==> config.mk <==
export PLATFORM = asap7
export DESIGN_NAME = alu_op_sequencer
export DESIGN_NICKNAME = d
export VERILOG_FILES = /design/src/rtl/alu_op_sequencer.sv
export SDC_FILE = /design/constraint.sdc
export NUM_CORES = 1
export LEC_CHECK = 0
export BUFFER_PORTS_ARGS = -buffer_cell BUFx3_ASAP7_75t_R
export CORE_MARGIN = 1
export CORE_UTILIZATION = 54
export CORNER = WC
export CTS_BUF_LIST = BUFx4_ASAP7_75t_R BUFx8_ASAP7_75t_R
export CTS_CLUSTER_SIZE = 16
export DETAILED_ROUTE_END_ITERATION = 8
export PLACE_DENSITY = 0.83
export SYNTH_ARGS = -nofsm -noshare
export SYNTH_HDL_FRONTEND = slang
export SYNTH_SLANG_ARGS = --single-unit
==> constraint.sdc <==
# times in ps, capacitances in fF
create_clock -name clk -period 520 [get_ports clk]
set_input_delay 52 -clock clk [delete_from_list [all_inputs] [get_ports clk]]
set_output_delay 52 -clock clk [all_outputs]
set_load 2 [all_outputs]
==> src/rtl/alu_op_sequencer.sv <==
// rtl/alu_op_sequencer.sv - ALU operation sequencer: latch operands/select, settle, capture result and flags
module alu_op_sequencer #(
  parameter int WIDTH         = 8,
  parameter int SETTLE_CYCLES = 2
) (
  input  logic             clk,
  input  logic             rst_n,
  input  logic             req_valid,
  output logic             req_ready,
  input  logic [2:0]       req_op,
  input  logic [WIDTH-1:0] req_a,
  input  logic [WIDTH-1:0] req_b,
  output logic [WIDTH-1:0] op_a,
  output logic [WIDTH-1:0] op_b,
  output logic [2:0]       alu_sel,
  input  logic [WIDTH-1:0] mux_result,
  input  logic             adder_cout,
  output logic             res_valid,
  input  logic             res_ready,
  output logic [WIDTH-1:0] res_data,
  output logic             res_zero,
  output logic             res_neg,
  output logic             res_carry,
  output logic             busy,
  output logic [15:0]      res_count
);

  // A 4-bit counter covers the whole legal settle range; anything else cannot be counted.
  if (SETTLE_CYCLES < 1 || SETTLE_CYCLES > 15) begin : g_bad_settle_cycles
    $error("alu_op_sequencer: SETTLE_CYCLES must be in 1..15");
  end

  localparam logic [3:0] CNT_LOAD = 4'(SETTLE_CYCLES - 1);

  typedef enum logic [1:0] {
    IDLE   = 2'd0,
    SETTLE = 2'd1,
    RESP   = 2'd2
  } state_t;

  state_t     state;
  state_t     state_d;
  logic [3:0] settle_cnt;
  logic       accept;
  logic       capture;
  logic       done;

  assign req_ready = (state == IDLE);
  assign busy      = (state != IDLE);

  // State register; reset drops any in-flight operation immediately.
  always_ff @(posedge clk or negedge rst_n) begin
    if (!rst_n) begin
      state <= IDLE;
    end else begin
      state <= state_d;
    end
  end

  // Next-state decode plus the three single-cycle events that steer the datapath registers.
  always_comb begin
    state_d = state;
    accept  = 1'b0;
    capture = 1'b0;
    done    = 1'b0;
    case (state)
      IDLE: begin
        if (req_valid) begin
          accept  = 1'b1;
          state_d = SETTLE;
        end
      end
      SETTLE: begin
        if (settle_cnt == 4'd0) begin
          capture = 1'b1;
          state_d = RESP;
        end
      end
      RESP: begin
        if (res_ready) begin
          done    = 1'b1;
          state_d = IDLE;
        end
      end
      default: state_d = IDLE;
    endcase
  end

  // Settle counter: loaded on accept, counts down while the mux array settles.
  always_ff @(posedge clk or negedge rst_n) begin
    if (!rst_n) begin
      settle_cnt <= 4'd0;
    end else if (accept) begin
      settle_cnt <= CNT_LOAD;
    end else if (state == SETTLE && settle_cnt != 4'd0) begin
      settle_cnt <= settle_cnt - 4'd1;
    end
  end

  // Operand/select latches feeding the datapath; they hold until the next accept.
  always_ff @(posedge clk or negedge rst_n) begin
    if (!rst_n) begin
      op_a    <= '0;
      op_b    <= '0;
      alu_sel <= 3'd0;
    end else if (accept) begin
      op_a    <= req_a;
      op_b    <= req_b;
      alu_sel <= req_op;
    end
  end

  // Result capture: the mux bus and carry are only looked at on the capture edge.
  always_ff @(posedge clk or negedge rst_n) begin
    if (!rst_n) begin
      res_data  <= '0;
      res_zero  <= 1'b0;
      res_neg   <= 1'b0;
      res_carry <= 1'b0;
    end else if (capture) begin
      res_data  <= mux_result;
      res_zero  <= (mux_result == '0);
      res_neg   <= mux_result[WIDTH-1];
      res_carry <= (alu_sel[2:1] == 2'b00) ? adder_cout : 1'b0;
    end
  end

  // Result valid flag and completed-handshake counter (wraps naturally at 16 bits).
  always_ff @(posedge clk or negedge rst_n) begin
    if (!rst_n) begin
      res_valid <= 1'b0;
      res_count <= 16'd0;
    end else if (capture) begin
      res_valid <= 1'b1;
    end else if (done) begin
      res_valid <= 1'b0;
      res_count <= res_count + 16'd1;
    end
  end

endmodule

==> results of run 1 <==
[flip-flops by register name, summed over array words and instances, names as in the netlist]
name        cells
res_data        8
alu_sel         3
state           2
op_b            8
res_zero        1
res_count      16
res_valid       1
res_carry       1
op_a            8
settle_cnt      4
[path summary, 6_finish.rpt]
| kind | from | to | slack [ps] | depth (start not counted) |
|---|---|---|---|---|
| max in group asynchronous | rst_n | op_a[5] | 453 | 1 |
| min | rst_n | res_count[5] | 0.9 | 1 |
| max reg2reg | state[0] | res_count[11] | 83 | 4 |
| min in group clk | adder_cout | res_carry | 11 | 3 |
| max | state[0] | res_count[11] | 83 | 4 |
| min reg2reg | res_valid | res_valid | 85 | 1 |
[cell type report]
type,count,area [um^2],share of cell area
sequential,52,19.7,0.432
multi-input combinational,114,11.7,0.256
timing repair buffer,81,7.07,0.155
inverter,55,2.42,0.0531
tie,52,2.27,0.0499
tap,58,1.69,0.0371
clock buffer,6,0.612,0.0134
clock inverter,2,0.131,0.00288
[power by group through the flow]
stage	clock, W	combinational (W)	sequential [W]
final	0.0000446	0.000197	0.000161
after CTS	0.0000456	0.000199	0.000161
after global placement	0	0.000196	0.000163
after floorplan	0	0.000132	0.000160
after detailed placement	0	0.000198	0.000163
after global routing	0.0000480	0.000208	0.000163
[through the flow]
step	area, um^2	utilization	std cells	power (W)
6_report	45.6	0.734	420	0.000402
5_1_grt	45.6	0.734	420	0.000419
4_1_cts	45.6	0.734	420	0.000405
3_5_place_dp	44.8	0.722	412	0.000362
3_3_place_gp	44.8	0.722	412	0.000359
2_1_floorplan	36.8	-	282	0.000292
[cell usage in the layout (no fill, tap or decap), types with 2 or more instances in the layout]
cell type / Yosys / layout
INVx1: 54 / 54
TIEHIx1: 1 / 52
BUFx3: 1 / 80
NAND2x1: 3 / 3
OR5x1: 5 / 5
INVx2: 1 / 2
XNOR2x2: 8 / 8
XNOR2x1: 6 / 6
OR3x1: 8 / 8
OR4x1: 9 / 9
DFFASRHQNx1: 52 / 52
AND3x1: 3 / 3
BUFx4: 0 / 6
AO21x1: 29 / 29
AND2x2: 32 / 32
AND4x1: 2 / 2
OAI21x1: 4 / 4
[logic make-up after synthesis]
| logic type | Yosys count | synth area share |
|---|---|---|
| AND/OR/NAND/NOR | 63 | 0.169 |
| flip-flops | 52 | 0.570 |
| XOR/XNOR | 15 | 0.0721 |
| AO/OA/AOI/OAI | 36 | 0.0965 |
| other | 1 | 0.00126 |
| buffers and inverters | 64 | 0.0914 |
[metal layers]
metal | track usage | vias to the layer above | share of wire
M1 | - | 915 | -
M2 | 0.168 | 1260 | 0.35
M3 | 0.142 | 161 | 0.45
M4 | 0.0505 | 35 | 0.14
M5 | 0.0317 | 0 | 0.058
M6 | 0 | 0 | 0
M7 | 0 | - | 0
==> metrics, run 1 <==
outcome=complete, no violations; CTS clock-pin slew for the worst setup and hold paths=41 ps; M4 wire len=87 um; remaining antenna violation count=0; Total Wirelength=607 um; critical path cell sequence=INVx2 -> OR5x1 -> OR5x1 -> XNOR2x2; top-count cell post-synth=INVx1; worst hold slack=0.889 ps; Ports=81; CTS Hold Bufs=0; WP buf/inv=1; vias in the first global route=2325; clk buf depth=2; Inserted Diodes=0; slew margin rel.=0.248; # setup viols final=0; Clock Tree Root=BUFx4; Area Overhead vs Synth=31.8%; chip width=10.0 um; CP delay by family, top=simple AND/OR/NAND/NOR gates; Hold Vio Cnt, Final=0; routed wire length per instance=1.45 um; Mapped Cells=231; GRT Overall Usage=0.0791; Switching Fraction=0.352; worst-skew pair later-pin latency=83 ps; setup tns final=0 ps; die height=10.0 um; Seq pwr share=0.400; Yosys reg bits=52; first-pass GRT wire length=1020 um; Max Cap Viol=0; Int Pwr=0.000260 W; Synth top area share=0.570; vias per inst=5.65; pin count of the biggest net entering global routing=53; post-synthesis instance area=34.6 um^2; total grt overflow=0; fill cell total of the finished layout=351; Worst Hold Class=primary input to asynchronous set/reset pin; Comb power frac=0.489; Least-Margin Pin Slew=240 ps; top cells by area, synth=DFFASRHQNx1 57%, AND2x2 8.1%, AO21x1 7.3%, INVx1 6.8%, XNOR2x2 3.7%; Die Area=100 um^2; crit-path max cell delay=128 ps; Slowest-stage cell, CP=OR5x1; TritonCTS clock tree=built; Startpoint Class=flip-flop; ys async rst share=1.00; Post-DP HPWL=477 um; syn avg cell area=0.150 um^2; Worst VDD drop=1.85 mV; clock share of power=0.111; vias=2371; DP Worst Slack=88.2 ps; worst path required time=576 ps; First-pass DRT Iterations=3; buffer count from post-CTS setup fixing=0; Yosys warnings=1; DR WL M3=273 um; Num CTS Buffers=5; post-synth cell types=23; RePlAce Congestion=0.540; minimum clock period=437 ps; core box area=62.2 um^2; IO buf count=80; critical path endpoint category=flip-flop; Most common cell on crit path=OR5x1; post-route DRC violation count=0; Fmax=2290 MHz; CTS resizes=0; Crit path arrival time=494 ps; # rows=29; Primary FF master, synth=DFFASRHQNx1; power density over cell area=8820 nW/um^2; clock sink total=52; Crit Path Max Fanout=15; nets=393; DRT iter0 DRCs=53; layout cell share with drive strength beyond 1=0.365; kind of critical path=flip-flop to flip-flop; PnR worst setup slack=82.7 ps; switching pwr=0.000142 W; Initial Util=0.557; dominant cell type by area after synthesis=DFFASRHQNx1; unrepaired setup endpoints after global routing=no; Post-synth top cells=54 x INVx1, 52 x DFFASRHQNx1, 32 x AND2x2; WL M2=211 um; Seq/Total Area, Yosys=0.570; CTS HTree Levels=2; crit share post-route=0.841; Setup Skew=5.74 ps; Final Max Slew Viols=0; LEAKAGE=428 nW
Note: power is estimated with default switching activity, not from simulation.
==> inputs of run 2 (changes only) <==
- clock period: 520 -> 435 ps (I/O delays scaled with it)
==> run 2 against run 1 <==
Compared with the run above: hold slack improved by 5.1 ps; first-iteration DRC count is 53% lower; clock power up 32%; register-to-register slack worse by 49 ps; sequential share of layout area shrank 0.67 points.
==> metrics, run 2 (synthesized netlist as in run 1, its figures left out) <==
outcome=complete, no violations; CTS resizes=0 (unchanged); total power=0.000493 W (+23%); Crit path arrival time=454 ps (-40 ps); DP Worst Slack=38.3 ps (-49.8 ps); First-pass DRT Iterations=2 (-1); Final Max Slew Viols=0 (unchanged); crit share post-route=0.921 (+0.0805); Initial Util=0.557 (unchanged); buffer count from post-CTS setup fixing=0 (unchanged); worst-skew pair later-pin latency=82 ps (about the same); CTS Hold Bufs=1 (+1); worst path required time=488 ps (-88 ps); slew margin rel.=0.299 (+0.0502); Total Wirelength=608 um (+0.16%); chip width=10.0 um (unchanged); Setup Skew=5.65 ps (-0.0950 ps); pin count of the biggest net entering global routing=53 (unchanged); Post-DP HPWL=489 um (+2.4%); core box area=62.2 um^2 (unchanged); commonest non-fill, non-tap cell in the layout=BUFx3; IO buf count=80 (unchanged); layout cell share with drive strength beyond 1=0.377 (+0.0121); Hold Vio Cnt, Final=0 (unchanged); PnR worst setup slack=34.2 ps (-48.5 ps); Area Overhead vs Synth=33.8%; Fmax=2490 MHz (+9.1%); hold path cells=3; vias per inst=5.59 (-0.98%); Num CTS Buffers=5 (unchanged); DRT iter0 DRCs=25 (-53%); vias in the first global route=2382 (+2.5%); remaining antenna violation count=0 (unchanged); Least-Margin Pin Slew=224 ps (-16.1 ps); vias=2387 (+0.67%); # setup viols final=0 (unchanged); Ports=81 (unchanged); TritonCTS clock tree=built; Crit Path Max Fanout=12 (-3); RePlAce Congestion=0.535 (-0.93%); kind of critical path=flip-flop to flip-flop; LEAKAGE=440 nW (+3.0%); Worst VDD drop=2.58 mV (+39%); CTS clock-pin slew for the worst setup and hold paths=37 ps (-4 ps); Worst Hold Class=primary input to flip-flop; total grt overflow=0 (unchanged); Die Area=100 um^2 (unchanged); Max Cap Viol=0 (unchanged); power density over cell area=10600 nW/um^2 (+21%); Inserted Diodes=0 (unchanged); Startpoint Class=flip-flop; setup tns final=0 ps (unchanged); clock sink total=52 (unchanged); commonest non-fill, non-tap cells in the layout=81 x BUFx3, 54 x INVx1, 52 x DFFASRHQNx1, 52 x TIEHIx1, 32 x AND2x2; unrepaired setup endpoints after global routing=no; GRT Overall Usage=0.0793 (+0.000264); nets=401 (+2.0%); first-pass GRT wire length=1030 um (+1.1%); routed wire length per instance=1.42 um (-1.5%); CTS HTree Levels=2 (unchanged); Post-Place Cells=419 (+1.7%); critical path endpoint category=flip-flop; minimum clock period=401 ps (-36.5 ps); clk buf depth=2 (unchanged); non-filler instance count after layout=427 (+1.7%); Largest Register=res_count; max reg flops=16 (unchanged); die height=10.0 um (unchanged); Clock Tree Root=BUFx4; FF-to-FF path depth=5 (+1); # rows=29 (unchanged); post-route DRC violation count=0 (unchanged)
==> run 2: changes by cell type in the layout (fill, tap and decap cells not counted) <==
cell,delta
BUFx8,+2
INVx3,-1
BUFx4,-1
INVx2,-1
BUFx2,+7
BUFx3,+1
==> run 2: power breakdown <==
part           internal, W  switching (W)
combinational     0.000126       0.000120
clock            0.0000284      0.0000303
sequential        0.000168      0.0000190
==> run 2: final cells by class <==
class,instances,area [um^2]
sequential,52,19.7
multi-input combinational,114,11.7
fill,330,15.8
tap,58,1.69
tie,52,2.27
clock buffer,7,0.860
timing repair buffer,89,7.67
inverter,55,2.42
==> run 2: metrics by stage <==
| step | utilization | area, um^2 | hold slack (ps) |
|---|---|---|---|
| after floorplan | - | 36.8 | 15.3 |
| after global placement | 0.730 | 45.4 | 86.5 |
| after detailed placement | 0.730 | 45.4 | 85.2 |
| after CTS | 0.745 | 46.3 | 3.95 |
| after global routing | 0.745 | 46.3 | 1.19 |
| final | 0.745 | 46.3 | 5.99 |
==> run 2: worst paths after layout <==
check / from / end / slack (ps)
min in group asynchronous: rst_n / res_count[11] / 20
max in group asynchronous: rst_n / settle_cnt[3] / 362
worst min register to register: res_valid / res_valid / 84
worst min-delay path: res_ready / state[1] / 6
worst max-delay path: state[0] / res_count[4] / 34
worst max register to register: state[0] / res_count[4] / 34
==> run 2: worst max-delay path: stages (launching register included) <==
cell         delay (ps)
DFFASRHQNx1          98
INVx2                21
OR5x1               116
BUFx2                62
OR3x1                56
XNOR2x1              20
==> run 2: routing by layer <==
layer / global-route usage / routed length [um]
M6: 0 / 0
M2: 0.153 / 197
M7: 0 / 0
M4: 0.0497 / 93
M5: 0.0240 / 26
M3: 0.162 / 291
